[src/rtl/lsu_mem_arbiter.sv]
// Round-robin arbiter sharing one memory request/response port between
// NumPorts load store units. Requests pass through one output register.
// Responses are steered back by the port index carried in the top id bits.

// Per-port slice: grant decode for this port and its registered response valid.
module lsu_arb_lane #(
    parameter int Lane         = 0,
    parameter int PortIdxWidth = 1
) (
    input  logic                    clk_i,
    input  logic                    rst_i,
    input  logic                    accept,
    input  logic                    gnt_valid,
    input  logic [PortIdxWidth-1:0] gnt_idx,
    input  logic                    rsp_valid,
    input  logic [PortIdxWidth-1:0] rsp_port,
    output logic                    ready,
    output logic                    rsp_valid_q
);
    assign ready = accept & gnt_valid & (gnt_idx == PortIdxWidth'(Lane));

    // Response valid for this port, one cycle after the memory response.
    always_ff @(posedge clk_i or posedge rst_i) begin
        if (rst_i) rsp_valid_q <= 1'b0;
        else       rsp_valid_q <= rsp_valid & (rsp_port == PortIdxWidth'(Lane));
    end
endmodule

module lsu_mem_arbiter #(
    parameter  int NumPorts       = 4,
    parameter  int AddressWidth   = 32,
    parameter  int BlockIdxBits   = 4,
    parameter  int ReqIdWidth     = 5,
    localparam int BlockWidth     = 1 << BlockIdxBits,
    localparam int PortIdxWidth   = NumPorts > 1 ? $clog2(NumPorts) : 1,
    localparam int BlockAddrWidth = AddressWidth - BlockIdxBits,
    localparam int MemIdWidth     = ReqIdWidth + PortIdxWidth
) (
    input  logic                                       clk_i,
    input  logic                                       rst_i,
    input  logic [NumPorts-1:0]                        port_req_valid_i,
    output logic [NumPorts-1:0]                        port_ready_o,
    input  logic [NumPorts-1:0][ReqIdWidth-1:0]        port_req_id_i,
    input  logic [NumPorts-1:0][BlockAddrWidth-1:0]    port_req_addr_i,
    input  logic [NumPorts-1:0][BlockWidth-1:0]        port_req_we_mask_i,
    input  logic [NumPorts-1:0][8*BlockWidth-1:0]      port_req_wdata_i,
    input  logic                                       mem_ready_i,
    output logic                                       mem_req_valid_o,
    output logic [MemIdWidth-1:0]                      mem_req_id_o,
    output logic [BlockAddrWidth-1:0]                  mem_req_addr_o,
    output logic [BlockWidth-1:0]                      mem_req_we_mask_o,
    output logic [8*BlockWidth-1:0]                    mem_req_wdata_o,
    input  logic                                       mem_rsp_valid_i,
    input  logic [MemIdWidth-1:0]                      mem_rsp_id_i,
    input  logic [8*BlockWidth-1:0]                    mem_rsp_data_i,
    output logic [NumPorts-1:0]                        port_rsp_valid_o,
    output logic [ReqIdWidth-1:0]                      port_rsp_id_o,
    output logic [8*BlockWidth-1:0]                    port_rsp_data_o,
    output logic                                       err_o
);
    typedef struct packed {
        logic [MemIdWidth-1:0]     id;
        logic [BlockAddrWidth-1:0] addr;
        logic [BlockWidth-1:0]     we_mask;
        logic [8*BlockWidth-1:0]   wdata;
    } mem_req_t;

    mem_req_t                req_q;
    logic                    req_vld_q;
    logic [PortIdxWidth-1:0] ptr_q;
    logic                    accept;
    logic                    gnt_valid;
    logic [PortIdxWidth-1:0] gnt_idx;
    logic [PortIdxWidth:0]   k;
    logic [PortIdxWidth-1:0] rsp_port;
    logic                    rsp_bad;
    logic [ReqIdWidth-1:0]   rsp_id_q;
    logic [8*BlockWidth-1:0] rsp_data_q;
    logic                    err_q;

    // Register takes a new request when empty or draining this cycle; ready is held low in reset.
    assign accept = (~req_vld_q | mem_ready_i) & ~rst_i;

    // First valid port at or after the pointer, wrapping at NumPorts.
    always_comb begin
        gnt_valid = 1'b0;
        gnt_idx   = '0;
        k         = '0;
        for (int i = 0; i < NumPorts; i++) begin
            k = {1'b0, ptr_q} + (PortIdxWidth+1)'(i);
            if (k >= (PortIdxWidth+1)'(NumPorts)) k = k - (PortIdxWidth+1)'(NumPorts);
            if (!gnt_valid && port_req_valid_i[k[PortIdxWidth-1:0]]) begin
                gnt_valid = 1'b1;
                gnt_idx   = k[PortIdxWidth-1:0];
            end
        end
    end

    assign rsp_port = mem_rsp_id_i[MemIdWidth-1 -: PortIdxWidth];
    assign rsp_bad  = mem_rsp_valid_i & (int'(rsp_port) >= NumPorts);

    for (genvar p = 0; p < NumPorts; p++) begin : g_lane
        lsu_arb_lane #(.Lane(p), .PortIdxWidth(PortIdxWidth)) u_lane (
            .clk_i       (clk_i),
            .rst_i       (rst_i),
            .accept      (accept),
            .gnt_valid   (gnt_valid),
            .gnt_idx     (gnt_idx),
            .rsp_valid   (mem_rsp_valid_i),
            .rsp_port    (rsp_port),
            .ready       (port_ready_o[p]),
            .rsp_valid_q (port_rsp_valid_o[p])
        );
    end

    // Output register and round-robin pointer; both hold while memory stalls a full register.
    always_ff @(posedge clk_i or posedge rst_i) begin
        if (rst_i) begin
            req_q     <= '0;
            req_vld_q <= 1'b0;
            ptr_q     <= '0;
        end else if (accept) begin
            req_vld_q <= gnt_valid;
            if (gnt_valid) begin
                req_q.id      <= {gnt_idx, port_req_id_i[gnt_idx]};
                req_q.addr    <= port_req_addr_i[gnt_idx];
                req_q.we_mask <= port_req_we_mask_i[gnt_idx];
                req_q.wdata   <= port_req_wdata_i[gnt_idx];
                if (gnt_idx == PortIdxWidth'(NumPorts-1)) ptr_q <= '0;
                else                                      ptr_q <= gnt_idx + PortIdxWidth'(1);
            end
        end
    end

    // Shared response id/data plus sticky error for responses naming a nonexistent port.
    always_ff @(posedge clk_i or posedge rst_i) begin
        if (rst_i) begin
            rsp_id_q   <= '0;
            rsp_data_q <= '0;
            err_q      <= 1'b0;
        end else begin
            if (mem_rsp_valid_i) begin
                rsp_id_q   <= mem_rsp_id_i[ReqIdWidth-1:0];
                rsp_data_q <= mem_rsp_data_i;
            end
            if (rsp_bad) err_q <= 1'b1;
        end
    end

    assign mem_req_valid_o   = req_vld_q;
    assign mem_req_id_o      = req_q.id;
    assign mem_req_addr_o    = req_q.addr;
    assign mem_req_we_mask_o = req_q.we_mask;
    assign mem_req_wdata_o   = req_q.wdata;
    assign port_rsp_id_o     = rsp_id_q;
    assign port_rsp_data_o   = rsp_data_q;
    assign err_o             = err_q;
endmodule

[config.mk]
export PLATFORM = ihp-sg13g2
export DESIGN_NAME = lsu_mem_arbiter
export DESIGN_NICKNAME = d
export VERILOG_FILES = /design/src/rtl/lsu_mem_arbiter.sv
export SDC_FILE = /design/constraint.sdc
export NUM_CORES = 1
export LEC_CHECK = 0
export BUFFER_PORTS_ARGS = -buffer_cell sg13g2_buf_2
export CAP_MARGIN = 10
export CORE_AREA = 18 18 383 386
export DETAILED_ROUTE_END_ITERATION = 10
export DIE_AREA = 0 0 401 404
export PLACE_DENSITY = 0.48
export SKIP_LAST_GASP = 1
export SYNTH_ARGS = -nofsm -noshare
export SYNTH_HDL_FRONTEND = slang
export SYNTH_SLANG_ARGS = --single-unit
[constraint.sdc]
create_clock -name clk_i -period 11.5 [get_ports clk_i]
set_input_delay 0.575 -clock clk_i [delete_from_list [all_inputs] [get_ports clk_i]]
set_output_delay 0.575 -clock clk_i [all_outputs]
set_load 0.05 [all_outputs]
[ihp-sg13g2_excerpts/config.mk]
# From ihp-sg13g2/config.mk (excerpt)
# The design's config.mk overrides what is set with ?=.
export DONT_USE_CELLS += \
sg13g2_lgcp_1 \
sg13g2_sighold \
sg13g2_slgcp_1 \
sg13g2_dfrbp_2
export IO_PLACER_V ?= Metal2
export IO_PLACER_H ?= Metal3
export MIN_ROUTING_LAYER    ?= Metal2
export MAX_ROUTING_LAYER    ?= Metal5
[ihp-sg13g2_excerpts/tech.lef]
# From ihp-sg13g2/lef/sg13g2_tech.lef (excerpt)
LAYER Metal2
  TYPE ROUTING ;
  DIRECTION VERTICAL ;
  PITCH 0.48 ;
  WIDTH 0.20 ;
END Metal2
LAYER Metal3
  TYPE ROUTING ;
  DIRECTION HORIZONTAL ;
  PITCH 0.42 ;
  WIDTH 0.20 ;
END Metal3
LAYER Metal4
  TYPE ROUTING ;
  DIRECTION VERTICAL ;
  PITCH 0.48 ;
  WIDTH 0.20 ;
END Metal4
LAYER Metal5
  TYPE ROUTING ;
  DIRECTION HORIZONTAL ;
  PITCH 0.42 ;
  WIDTH 0.20 ;
END Metal5
# From ihp-sg13g2/lef/sg13g2_stdcell.lef (excerpt)
SITE CoreSite
  CLASS CORE ;
  SIZE 0.48 BY 3.78 ;
END CoreSite
[ihp-sg13g2_excerpts/setRC.tcl]
# From ihp-sg13g2/setRC.tcl (excerpt)
# kohm/um and pF/um, for estimates until the routed wires are extracted.
set_layer_rc -layer Metal2 -resistance 2.53519E-03 -capacitance 1.69121E-04
set_layer_rc -layer Metal3 -resistance 1.54329E-03 -capacitance 1.82832E-04
set_layer_rc -layer Metal4 -resistance 6.31424E-04 -capacitance 1.66454E-04
set_layer_rc -layer Metal5 -resistance 6.84051E-04 -capacitance 8.57431E-05
set_wire_rc -signal -resistance 2.07259E-03 -capacitance 1.73072E-04
set_wire_rc -clock -resistance 2.48603E-03 -capacitance 1.44812E-04
[ihp-sg13g2_excerpts/cells.lib]
/* Excerpt of the cell library that the flow read, with its values unchanged. Cells: for some kinds
   of gate, the type with the most total area after synthesis (run 1). It also covers part of the
   worst setup path after synthesis (run 1). Some of that path's arcs have their delay table, with
   only the index points near the path's slews and loads. Where several tables fit an arc's edges,
   the slowest sets its delay; tables that set no delay on this path are left out. Other cells,
   attributes and tables are omitted. */
/* ihp-sg13g2/lib/sg13g2_stdcell_typ_1p20V_25C.lib */
library (sg13g2_stdcell_typ_1p20V_25C) {
  delay_model : table_lookup;
  capacitive_load_unit (1,pf);
  leakage_power_unit : "1pW";
  time_unit : "1ns";
  voltage_unit : "1V";
  nom_temperature : 25;
  nom_voltage : 1.2;
  operating_conditions (sg13g2_stdcell_typ_1p20V_25C) {
    process : 1;
    temperature : 25;
    voltage : 1.2;
  }
  lu_table_template (TIMING_DELAY_7x7ds1) {
    variable_1 : input_net_transition;
    variable_2 : total_output_net_capacitance;
  }
  cell (sg13g2_a221oi_1) {
    area : 14.5152;
    cell_leakage_power : 157.856;
    pin (Y) {
      direction : "output";
      function : "!((A1*A2)+(B1*B2)+C1)";
      timing () {
        related_pin : "A1";
        timing_sense : negative_unate;
        timing_type : combinational;
        when : "(A2 * B1 * !B2 * !C1)";
        cell_rise (TIMING_DELAY_7x7ds1) {
          index_1 ("0.0186, 0.0966, 0.174");
          index_2 ("0.001, 0.0234, 0.039");
          values ( \
            "0.10679, 0.30735, 0.444921", \
            "0.135137, 0.3378, 0.475713", \
            "0.154811, 0.360753, 0.498959" \
          );
        }
      }
    }
    pin (A1) {
      direction : "input";
      capacitance : 0.00296655;
      rise_capacitance : 0.00294125;
      fall_capacitance : 0.00299185;
    }
    pin (A2) {
      direction : "input";
      capacitance : 0.00300247;
      rise_capacitance : 0.00305076;
      fall_capacitance : 0.00295419;
    }
    pin (B1) {
      direction : "input";
      capacitance : 0.00292453;
      rise_capacitance : 0.00291621;
      fall_capacitance : 0.00293285;
    }
    pin (B2) {
      direction : "input";
      capacitance : 0.00302059;
      rise_capacitance : 0.00308525;
      fall_capacitance : 0.00295594;
    }
    pin (C1) {
      direction : "input";
      capacitance : 0.0028559;
      rise_capacitance : 0.00293337;
      fall_capacitance : 0.00277843;
    }
  }
  cell (sg13g2_buf_1) {
    area : 7.2576;
    pin (X) {
      direction : "output";
      function : "A";
      timing () {
        related_pin : "A";
        timing_sense : positive_unate;
        timing_type : combinational;
        cell_rise (TIMING_DELAY_7x7ds1) {
          index_1 ("0.0186, 0.0966");
          index_2 ("0.039, 0.0648");
          values ( \
            "0.158891, 0.230819", \
            "0.192875, 0.26469" \
          );
        }
      }
    }
    pin (A) {
      direction : "input";
      capacitance : 0.00226339;
      rise_capacitance : 0.00229273;
      fall_capacitance : 0.00223405;
    }
  }
  cell (sg13g2_buf_8) {
    area : 23.5872;
    pin (X) {
      direction : "output";
      function : "A";
      timing () {
        related_pin : "A";
        timing_sense : positive_unate;
        timing_type : combinational;
        cell_rise (TIMING_DELAY_7x7ds1) {
          index_1 ("0.0186, 0.0966, 0.174, 0.3294");
          index_2 ("0.001, 0.1872");
          values ( \
            "0.0558704, 0.128711", \
            "0.0936785, 0.167695", \
            "0.118276, 0.194256", \
            "0.153844, 0.234287" \
          );
        }
      }
    }
    pin (A) {
      direction : "input";
      capacitance : 0.00856578;
      rise_capacitance : 0.00870885;
      fall_capacitance : 0.00842272;
    }
  }
  cell (sg13g2_dfrbpq_1) {
    area : 48.9888;
    cell_leakage_power : 510.516;
    pin (Q) {
      direction : "output";
      function : "IQ";
    }
    pin (CLK) {
      direction : "input";
      capacitance : 0.00276968;
      rise_capacitance : 0.00296935;
      fall_capacitance : 0.00253673;
    }
    pin (D) {
      direction : "input";
      capacitance : 0.00141962;
      rise_capacitance : 0.00140953;
      fall_capacitance : 0.00142972;
    }
    pin (RESET_B) {
      direction : "input";
      capacitance : 0.00508666;
      rise_capacitance : 0.00509659;
      fall_capacitance : 0.00507838;
    }
    ff (IQ,IQN) {
      clear : "RESET_B'";
      clocked_on : "CLK";
      next_state : "D";
    }
  }
  cell (sg13g2_mux2_1) {
    area : 18.144;
    cell_leakage_power : 246.339;
    pin (X) {
      direction : "output";
      function : "(!S*A0)+(S*A1)";
    }
    pin (A0) {
      direction : "input";
      capacitance : 0.00278055;
      rise_capacitance : 0.00282301;
      fall_capacitance : 0.00273808;
    }
    pin (A1) {
      direction : "input";
      capacitance : 0.00288461;
      rise_capacitance : 0.0029269;
      fall_capacitance : 0.00284232;
    }
    pin (S) {
      direction : "input";
      capacitance : 0.00505031;
      rise_capacitance : 0.00509659;
      fall_capacitance : 0.00500403;
    }
  }
  cell (sg13g2_nand2_1) {
    area : 7.2576;
    pin (Y) {
      direction : "output";
      function : "!(A*B)";
      timing () {
        related_pin : "B";
        timing_sense : negative_unate;
        timing_type : combinational;
        cell_fall (TIMING_DELAY_7x7ds1) {
          index_1 ("0.0186, 0.0966, 0.174");
          index_2 ("0.001, 0.0234, 0.039");
          values ( \
            "0.0350609, 0.128175, 0.191859", \
            "0.0596944, 0.16506, 0.229528", \
            "0.0739712, 0.196359, 0.264002" \
          );
        }
      }
    }
    pin (A) {
      direction : "input";
      capacitance : 0.00288593;
      rise_capacitance : 0.00292764;
      fall_capacitance : 0.00284422;
    }
    pin (B) {
      direction : "input";
      capacitance : 0.00297812;
      rise_capacitance : 0.00309603;
      fall_capacitance : 0.0028602;
    }
  }
  cell (sg13g2_nor3_1) {
    area : 9.072;
    pin (Y) {
      direction : "output";
      function : "!(A+B+C)";
      timing () {
        related_pin : "C";
        timing_sense : negative_unate;
        timing_type : combinational;
        cell_rise (TIMING_DELAY_7x7ds1) {
          index_1 ("0.0186, 0.0966, 0.174");
          index_2 ("0.001, 0.0234");
          values ( \
            "0.05497, 0.255903", \
            "0.079928, 0.28532", \
            "0.0963977, 0.315647" \
          );
        }
      }
    }
    pin (A) {
      direction : "input";
      capacitance : 0.00301098;
      rise_capacitance : 0.00297013;
      fall_capacitance : 0.00305182;
    }
    pin (B) {
      direction : "input";
      capacitance : 0.00302226;
      rise_capacitance : 0.00301265;
      fall_capacitance : 0.00303188;
    }
    pin (C) {
      direction : "input";
      capacitance : 0.00289876;
      rise_capacitance : 0.00297618;
      fall_capacitance : 0.00282134;
    }
  }
}
### The excerpt's cells in the synthesized netlist (run 1)

Instances and area:

| library cell | count | area of all instances (sq um) |
|---|---|---|
| dfrbpq_1 | 319 | 15,627.4 |
| a221oi_1 | 179 | 2,598.2 |
| mux2_1 | 133 | 2,413.2 |
| buf_8 | 69 | 1,627.5 |
| buf_1 | 22 | 159.7 |
| nand2_1 | 5 | 36.3 |
| nor3_1 | 3 | 27.2 |
| other types (21) | 1,240 | 12,392.8 |
| total | 1,970 | 34,882.3 |

### Slew, load and delay along the worst setup path after synthesis (run 1)

OpenSTA, ideal clock, no wires.

| launch | value |
|---|---|
| kind | input to output |
| input arrival | 0.5750 ns |

Arc by arc:

| library cell | arc | edge in and out | slew at the input (ns) | load (pF) | cell delay (ns) |
|---|---|---|---|---|---|
| buf_4 | A->X | fall->fall | 0.0000 | 0.0193 | 0.0662 |
| a221oi_1 | A1->Y | fall->rise | 0.0291 | 0.0087 | 0.1797 |
| buf_8 | A->X | rise->rise | 0.1768 | 0.0693 | 0.1468 |
| buf_16 | A->X | rise->rise | 0.0532 | 0.0564 | 0.0838 |
| buf_8 | A->X | rise->rise | 0.0294 | 0.0310 | 0.0728 |
| nand2_1 | B->Y | rise->fall | 0.0293 | 0.0084 | 0.0699 |
| nor3_1 | C->Y | fall->rise | 0.0609 | 0.0023 | 0.0802 |
| buf_1 | A->X | rise->rise | 0.0753 | 0.0500 | 0.2142 |

| end of the path | value |
|---|---|
| data arrival time | 1.4887 ns |
| required time | 10.9250 ns |
| slack | 9.4363 ns |

==> results of run 1 <==
## path summary, 6_finish.rpt
path                                             start                          endpoint  slack, ns  cells after the start
max                                              rst_i  port_rsp_data_o[106]$_DFFE_PP0P_       8.83                     10
min                        mem_req_id_o[5]$_DFFE_PP0P_       mem_req_id_o[5]$_DFFE_PP0P_       0.28                      2
max reg2reg                       ptr_q[1]$_DFFE_PP0P_   mem_req_wdata_o[41]$_DFFE_PP0P_       8.85                     13
min reg2reg                mem_req_id_o[5]$_DFFE_PP0P_       mem_req_id_o[5]$_DFFE_PP0P_       0.28                      2
max in group clk_i                ptr_q[1]$_DFFE_PP0P_   mem_req_wdata_o[41]$_DFFE_PP0P_       8.85                     13
min in group asynchronous                        rst_i     mem_req_addr_o[2]$_DFFE_PP0P_       0.68                      2
## through the flow
step                util [%]  hold WS, ns  total power [mW]  instances
floorplan                  -        0.384              2.79       1970
global placement        32.6        0.273              3.10       3254
detailed placement      32.6        0.277              3.10       3254
CTS                     34.3        0.284              4.07       3304
global route            34.3        0.307              4.22       3304
finish                  34.3        0.283              4.07       3304
## worst max-delay path: cells and delay by family
family | cells | cell delay [ns]
buffers and inverters | 10 | 2.19
## area by class of cell
class / instances / area [µm²]
clock buffer: 49 / 2220
multi-input combinational: 1071 / 12900
sequential: 319 / 15600
timing repair buffer: 1498 / 13000
fill: 8973 / 87800
tie: 1 / 7.26
clock inverter: 1 / 5.44
inverter: 365 / 2000
## Yosys cell counts, drive strengths merged
cell type	instances	area, µm²
nand2	5	36.3
tielo	1	7.26
a21oi	185	1690
inv	365	2000
mux2	133	2410
nor3	6	76.2
nor2	7	58.1
a221oi	179	2600
and3	180	2290
nor2b	2	21.8
dfrbpq	319	15600
o21ai	186	1690
a22oi	179	1940
or3	1	14.5
nand2b	3	32.7
and2	5	45.4
buf	214	4340
## cells by family after synthesis
| logic type | Yosys count | synth area share [%] |
|---|---|---|
| and+or+nand+nor | 209 | 7.37 |
| other | 1 | 0.0208 |
| DFF | 319 | 44.8 |
| buffers and inverters | 579 | 18.2 |
| muxes | 133 | 6.92 |
| AOI/OAI and AO/OA | 729 | 22.7 |
## registers in the layout (all words and copies together) (netlist names)
name,cells
mem_req_we_mask_o,16
mem_req_id_o,7
mem_req_valid_o,1
mem_req_wdata_o,128
g_lane.u_lane.rsp_valid_q,4
port_rsp_data_o,128
port_rsp_id_o,5
ptr_q,2
mem_req_addr_o,28
## routing by layer
layer   global-route usage, %  up-vias  part of all wire, %
Metal1                      -     9967                    -
Metal2                   24.5     9718                   48
Metal3                   18.9      449                   49
Metal4                  0.386        8                  2.9
Metal5                 0.0694        -                 0.17
## power by group through the flow
| stage | Sequential [mW] | Clock (mW) | Combinational [mW] |
|---|---|---|---|
| 2_1_floorplan | 2.21 | 0 | 0.580 |
| 3_3_place_gp | 1.84 | 0 | 1.26 |
| 3_5_place_dp | 1.84 | 0 | 1.26 |
| 4_1_cts | 1.83 | 0.982 | 1.26 |
| 5_1_grt | 1.85 | 1.02 | 1.34 |
| 6_report | 1.83 | 0.977 | 1.26 |
==> impl_results.md, run 1 <==
* Fin nets at 4,156
* Yosys warnings at 1
* Final WL at 143 mm
* Commonest cells after routing, fill and taps aside: sg13g2_buf_2, sg13g2_inv_1, sg13g2_buf_1
* Root buffer selected by CTS: sg13g2_buf_16
* Number of well taps at 0
* Post-DP Area at 0.0435 mm²
* Overflow left after global routing at 0
* Hold bufs inserted after CTS at 0
* Library cells used by synthesis at 28
* Antenna diode count at 0
* Routed length on Metal2 at 68.9 mm
* Timing-limited maximum frequency at 0.374 GHz
* Clk pwr share at 24.0%
* Number of global-route vias before repair at 21,000
* Buffer levels on the longest clock path at 3
* H-tree levels at 3
* Biggest fanout along the worst timing path at 8
* Cell with the largest stage delay on the worst path: sg13g2_buf_1
* Internal cell power at 2.77 mW
* Nature of the critical path endpoint: async pin
* Post-CTS Repair Setup Buffers at 0
* Most frequent standard cell in the layout excluding fill and tap cells: sg13g2_buf_2
* Crit path DAT at 2.77 ns
* Max_slew headroom at 74.6%
* Worst path most repeated cell: sg13g2_buf_1
* Wire length of the first global-routing pass at 190 mm
* Status: finished clean
* Average wire per standard cell at 43.3 µm
* Gate count after technology mapping at 1,970
* Worst endpoint required time at 11.59 ns
* Power density over the cells at 88.8 mW/mm²
* Share of synthesized area occupied by flip-flops and latches at 44.8%
* Remaining number of nets flagged by the antenna check after routing at 0
* Height of the die at 404 µm
* Total GRT Usage at 10.9%
* CTS tree: done
* # setup viols final at 0
* Post-DR vias/cell at 6.10
* Total of cells resized after clock tree synthesis at 0
* # IOs at 1,173
* Mapped Area at 0.0349 mm²
* Syn_nets at 2,821
* Metal3 wirelength from detailed routing at 69.8 mm
* DRC at 0
* CP Launch Type: primary input
* Net Sw Frac at 31.8%
* Final worst path period share at 23.2%
* Class of the most critical hold timing path: reg2reg
* Setup_tns at 0 ns
* Min Clock Period, post-route at 2.67 ns
* Area delta synth->final at 31.2%
* Antenna violations before repair at 1
* Worst-case setup margin in the final layout at 8.83 ns
* Worst path cell trace: buf_2, inv_1, buf_1, buf_1, buf_1, buf_1, buf_1, buf_1, buf_1, buf_1
* Final Cell Area at 0.0458 mm²
* Combinational group share of total power at 30.9%
* Buffers on Ports at 1,171
* First-pass DRT Iterations at 5
* Number of buffers created by CTS at 49
* Layout Skew at 0.00830 ns
* Total number of clock tree sinks at 319
* Pre-CTS worst setup slack at 8.53 ns
* Die area at 0.162 mm²
* Total number of vias at 20,100
* Clock insertion delay at the later pin of the skew report at 0.28 ns
* Final hold violation count at 0
* Actual transition at the worst max-transition pin at 0.636 ns
* Clock slew at the register clock pins of the worst setup and hold paths at 0.03 ns
* Crit Path Class: in2async
* Peak supply drop at 1210 µV
* Synth Area per Inst at 17.7 µm²
* Initial cell density of the core at 26.1%
* Max cap viols at 0
* Horizontal die dimension at 401 µm
* RePlAce Congestion at 0.659
* Fraction of final layout cells with drive strength greater than 1 at 37.3%
* Yosys reg bits at 319
* Count of final max-slew check failures at 0
* Metal4 layer wire length in the routed design at 4.18 mm
* Leak at 5730 nW
* Number of max-fanout violations in the final report at 0
* Core box area at 0.134 mm²
* FP Rows at 97
* DP HPWL at 125 mm
* Drt initial violations at 1,158
* Switching component of the power at 1.29 mW
* Flop pwr share at 45.0%
* RSZ-0062 raised after global routing: no
* Maximum number of pins on one net before global-route repair at 9
* Slowest stage delay, CP at 0.28 ns
No activity file was read; power rests on OpenSTA's default activity.
==> inputs of run 2 (changes only) <==
ABC_AREA = 1   (was unset)
CORE_AREA = 18 18 385 388   (was 18 18 383 386)
DIE_AREA = 0 0 403 406   (was 0 0 401 404)
clock period = 2.6 ns   (was 11.5 ns; I/O delays follow)
==> run 2 against run 1 <==
Against the previous run:
- utilization up 3.2 points
- area after synthesis up 1.3%
- cell count grew 14%
- sequential power grew to 5.1 times the previous value
- worst setup slack got worse by 8.5 ns
- non-clock buffer count grew 149
- sequential share of layout area shrank 3.1 points
- combinational power grew to 14 times the previous value
- largest cell class is now multi-input gates
- largest power group is now combinational logic
- highest routed layer unchanged
==> impl_results.md, run 2 <==
* Top cell types by occurrence after synthesis: sg13g2_nand3_1, sg13g2_dfrbpq_1, sg13g2_nor2b_1, sg13g2_nor2_1, sg13g2_nand2_1
* Layout Skew at 0.0115 ns (+0.00319 ns)
* Total number of clock tree sinks at 319 (unchanged)
* Mapped Area at 0.0354 mm² (+1.3%)
* Metal2 usage in global routing at 27.0% (+2.5 points)
* Post-DR vias/cell at 5.72 (-6.2%)
* Crit Path Class: reg2out
* Post-CTS Repair Setup Buffers at 0 (unchanged)
* Most used flip-flop cell after synthesis: sg13g2_dfrbpq_1
* Wire length of the first global-routing pass at 202 mm (+6.2%)
* Number of max-fanout violations in the final report at 0 (unchanged)
* Fin nets at 4,606 (+11%)
* Most frequently used cell type in the post-synthesis netlist: sg13g2_nand3_1
* Number of well taps at 0 (unchanged)
* Antenna diode count at 0 (unchanged)
* Max_slew headroom at 89.1% (+14 points)
* Routing usage on Metal4 at 0.152% (-0.23 points)
* Biggest fanout along the worst timing path at 8 (unchanged)
* CTS tree: done
* Clock insertion delay at the later pin of the skew report at 0.29 ns (about the same)
* Library cell occupying the most area in the post-synthesis netlist: sg13g2_dfrbpq_1
* # fillers at 8,867 (-1.2%)
* Gate count after technology mapping at 2,244 (+14%)
* Horizontal die dimension at 403 µm (+0.50%)
* Fraction of final layout cells with drive strength greater than 1 at 39.9% (+2.5 points)
* Clk pwr share at 13.6% (-10 points)
* Post-Route Utilization at 37.5% (+3.2 points)
* Overflow left after global routing at 0 (unchanged)
* Buffers on Ports at 1,171 (unchanged)
* Count of final max-slew check failures at 0 (unchanged)
* Timing-limited maximum frequency at 0.439 GHz
* H-tree levels at 3 (unchanged)
* Most used routing layer: Metal2
* Root buffer selected by CTS: sg13g2_buf_16
* Crit path DAT at 2.15 ns (-0.62 ns)
* Number of global-route vias before repair at 22,800 (+8.2%)
* Power, Total at 31.9 mW (+680%)
* Pre-CTS worst setup slack at 0.125 ns (-8.40 ns)
* Area fraction of the dominant cell type after synthesis at 44.2% (-0.60 points)
* Internal cell power at 17.7 mW (+540%)
* Switching component of the power at 14.2 mW (+1000%)
* Power density over the cells at 634 mW/mm² (+610%)
* Worst endpoint required time at 2.47 ns (-9.12 ns)
* Maximum number of pins on one net before global-route repair at 9 (unchanged)
* Status: finished clean
* Yosys warnings at 1 (unchanged)
* RSZ-0062 raised after global routing: no
* Min Clock Period, post-route at 2.28 ns
* Worst-case setup margin in the final layout at 0.322 ns (-8.51 ns)
* Class of the most critical hold timing path: in2reg
* Peak supply drop at 14,600 µV (+1100%)
* Nature of the critical path endpoint: output port
* DRC at 0 (unchanged)
* Average wire per standard cell at 40.2 µm (-7.1%)
* Core box area at 0.134 mm² (+0.66%)
* Clock slew at the register clock pins of the worst setup and hold paths at 0.03 ns (about the same)
* Buffer levels on the longest clock path at 3 (unchanged)
* Height of the die at 406 µm (+0.50%)
* Share of synthesized area occupied by flip-flops and latches at 44.2% (-0.60 points)
* Crit path buf inv count at 6 (-4)
* Antenna violations before repair at 1 (unchanged)
* RePlAce Congestion at 0.654 (-0.73%)
* Initial cell density of the core at 26.3% (+0.17 points)
* Max cap viols at 0 (unchanged)
* Worst path most repeated cell: sg13g2_nand2_2
* Final WL at 151 mm (+5.5%)
* DP HPWL at 130 mm (+4.0%)
* Die area at 0.164 mm² (+1.0%)
* Yosys reg bits at 319 (unchanged)
* CP Launch Type: register
* Synth Area per Inst at 15.8 µm² (-11%)
* # IOs at 1,173 (unchanged)
* Cell with the largest stage delay on the worst path: sg13g2_dfrbpq_2
* Most frequent standard cell in the layout excluding fill and tap cells: sg13g2_buf_2
* GR Util Metal3 at 19.1% (+0.16 points)
* Worst path cell trace: inv_8, buf_1, nand2_2, nand2_2, nor2_1, nand4_1, nand3_1, buf_4, buf_2, buf_1, nand2_2, nor2_1, buf_2
* Leak at 5580 nW (-2.7%)
* First-pass DRT Iterations at 6 (+1)
* Final worst path period share at 87.6%
* Net Sw Frac at 44.4% (+13 points)
* Slowest stage delay, CP at 0.26 ns (-0.02 ns)
* Remaining number of nets flagged by the antenna check after routing at 0 (unchanged)
* Setup_tns at 0 ns (unchanged)
* Family with the most delay on the worst path: buffers and inverters
* Total GRT Usage at 11.4% (+0.54 points)
* Syn_nets at 3,095 (+9.7%)
* Actual transition at the worst max-transition pin at 0.273 ns (-0.363 ns)
* # setup viols final at 0 (unchanged)
* Ranking of synthesized cells by area: sg13g2_dfrbpq_1, sg13g2_nand3_1, sg13g2_nor2b_1
* FP Rows at 97 (unchanged)
* Combinational group share of total power at 57.0% (+26 points)
* Number of buffers created by CTS at 49 (unchanged)
* Drt initial violations at 1,141 (-1.5%)
* Area delta synth->final at 42.4%
* Total number of vias at 21,500 (+6.6%)
* Final hold violation count at 0 (unchanged)
* Flop pwr share at 29.4% (-16 points)
* Commonest cells after routing, fill and taps aside: sg13g2_buf_2, sg13g2_nand3_1, sg13g2_dfrbpq_1
* Library cells used by synthesis at 26 (-7.1%)
==> run 2: cell types whose count changed after synthesis, sizes merged, moves of 2 or more <==
cell | previous run | this run
nand3 | 0 | 534
nor2b | 2 | 378
inv | 365 | 15
nor2 | 7 | 273
nand2 | 5 | 209
o21ai | 186 | 4
and3 | 180 | 0
a221oi | 179 | 0
a22oi | 179 | 0
a21oi | 185 | 81
nand2b | 3 | 99
buf | 214 | 187
and2 | 5 | 0
a21o | 0 | 2
==> run 2: final cells by class <==
| class | instances | area (µm²) | area share, % |
|---|---|---|---|
| inverters | 15 | 102 | 0.202 |
| tie cells | 1 | 7.26 | 0.0144 |
| flip-flops and latches | 319 | 15600 | 31.0 |
| multi-input cells | 1722 | 16800 | 33.4 |
| repair buffers | 1647 | 15600 | 31.0 |
| clock buffers | 49 | 2220 | 4.41 |
| clock inverters | 1 | 5.44 | 0.0108 |
==> run 2: cells by family after synthesis <==
logic type             synth area share, %
AO/OA/AOI/OAI                         2.25
XOR/XNOR                            0.0821
buffers and inverters                 8.27
flip-flops                            44.2
multiplexers                          6.83
other                               0.0205
AND/OR/NAND/NOR                       38.3
==> run 2: power groups by stage <==
stage | clock network [mW] | logic (mW) | registers [mW]
final | 4.34 | 18.2 | 9.38
after global routing | 4.56 | 19.9 | 9.51
after CTS | 4.37 | 18.3 | 9.39
after detailed placement | 0 | 18.1 | 9.41
after global placement | 0 | 18.2 | 9.41
after floorplan | 0 | 11.4 | 11.9
==> run 2: routing by layer <==
metal / wire length [µm] / part of all wire [%] / vias up
Metal3: 69200 / 46 / 493
Metal1: - / - / 10700
Metal5: 90 / 0.060 / -
Metal2: 78200 / 52 / 10300
Metal4: 3560 / 2.4 / 10
==> run 2: through the flow <==
stage	hold slack, ns	std cells	cell area (µm²)
finish	0.0754	3754	50400
floorplan	0.188	2244	35400
detailed placement	0.279	3569	45900
CTS	0.000284	3750	50300
global route	0.0126	3754	50400
global placement	0.272	3569	45900
==> run 2: timing repair <==
| action | CTS | global route |
|---|---|---|
| endpoints found under the hold margin | 132 | 4 |
| hold buffers | 131 | 4 |
| resized for setup | 1 | 3 |
| setup endpoints to repair | 2 | 4 |
==> run 2: worst paths after layout <==
kind                            slack [ns]  depth (start not counted)                           endpoint                          start
max in group asynchronous             1.23                          7    port_rsp_data_o[62]$_DFFE_PP0P_                          rst_i
min in group asynchronous             0.29                          3  mem_req_we_mask_o[15]$_DFFE_PP0P_                          rst_i
worst min register to register        0.31                          2      mem_req_addr_o[6]$_DFFE_PP0P_  mem_req_addr_o[6]$_DFFE_PP0P_
worst max register to register        0.50                         12     mem_req_wdata_o[9]$_DFFE_PP0P_           ptr_q[0]$_DFFE_PP0P_
worst min-delay path                  0.08                          2    port_rsp_data_o[63]$_DFFE_PP0P_             mem_rsp_data_i[63]
worst max-delay path                  0.32                         13                    port_ready_o[2]           ptr_q[0]$_DFFE_PP0P_
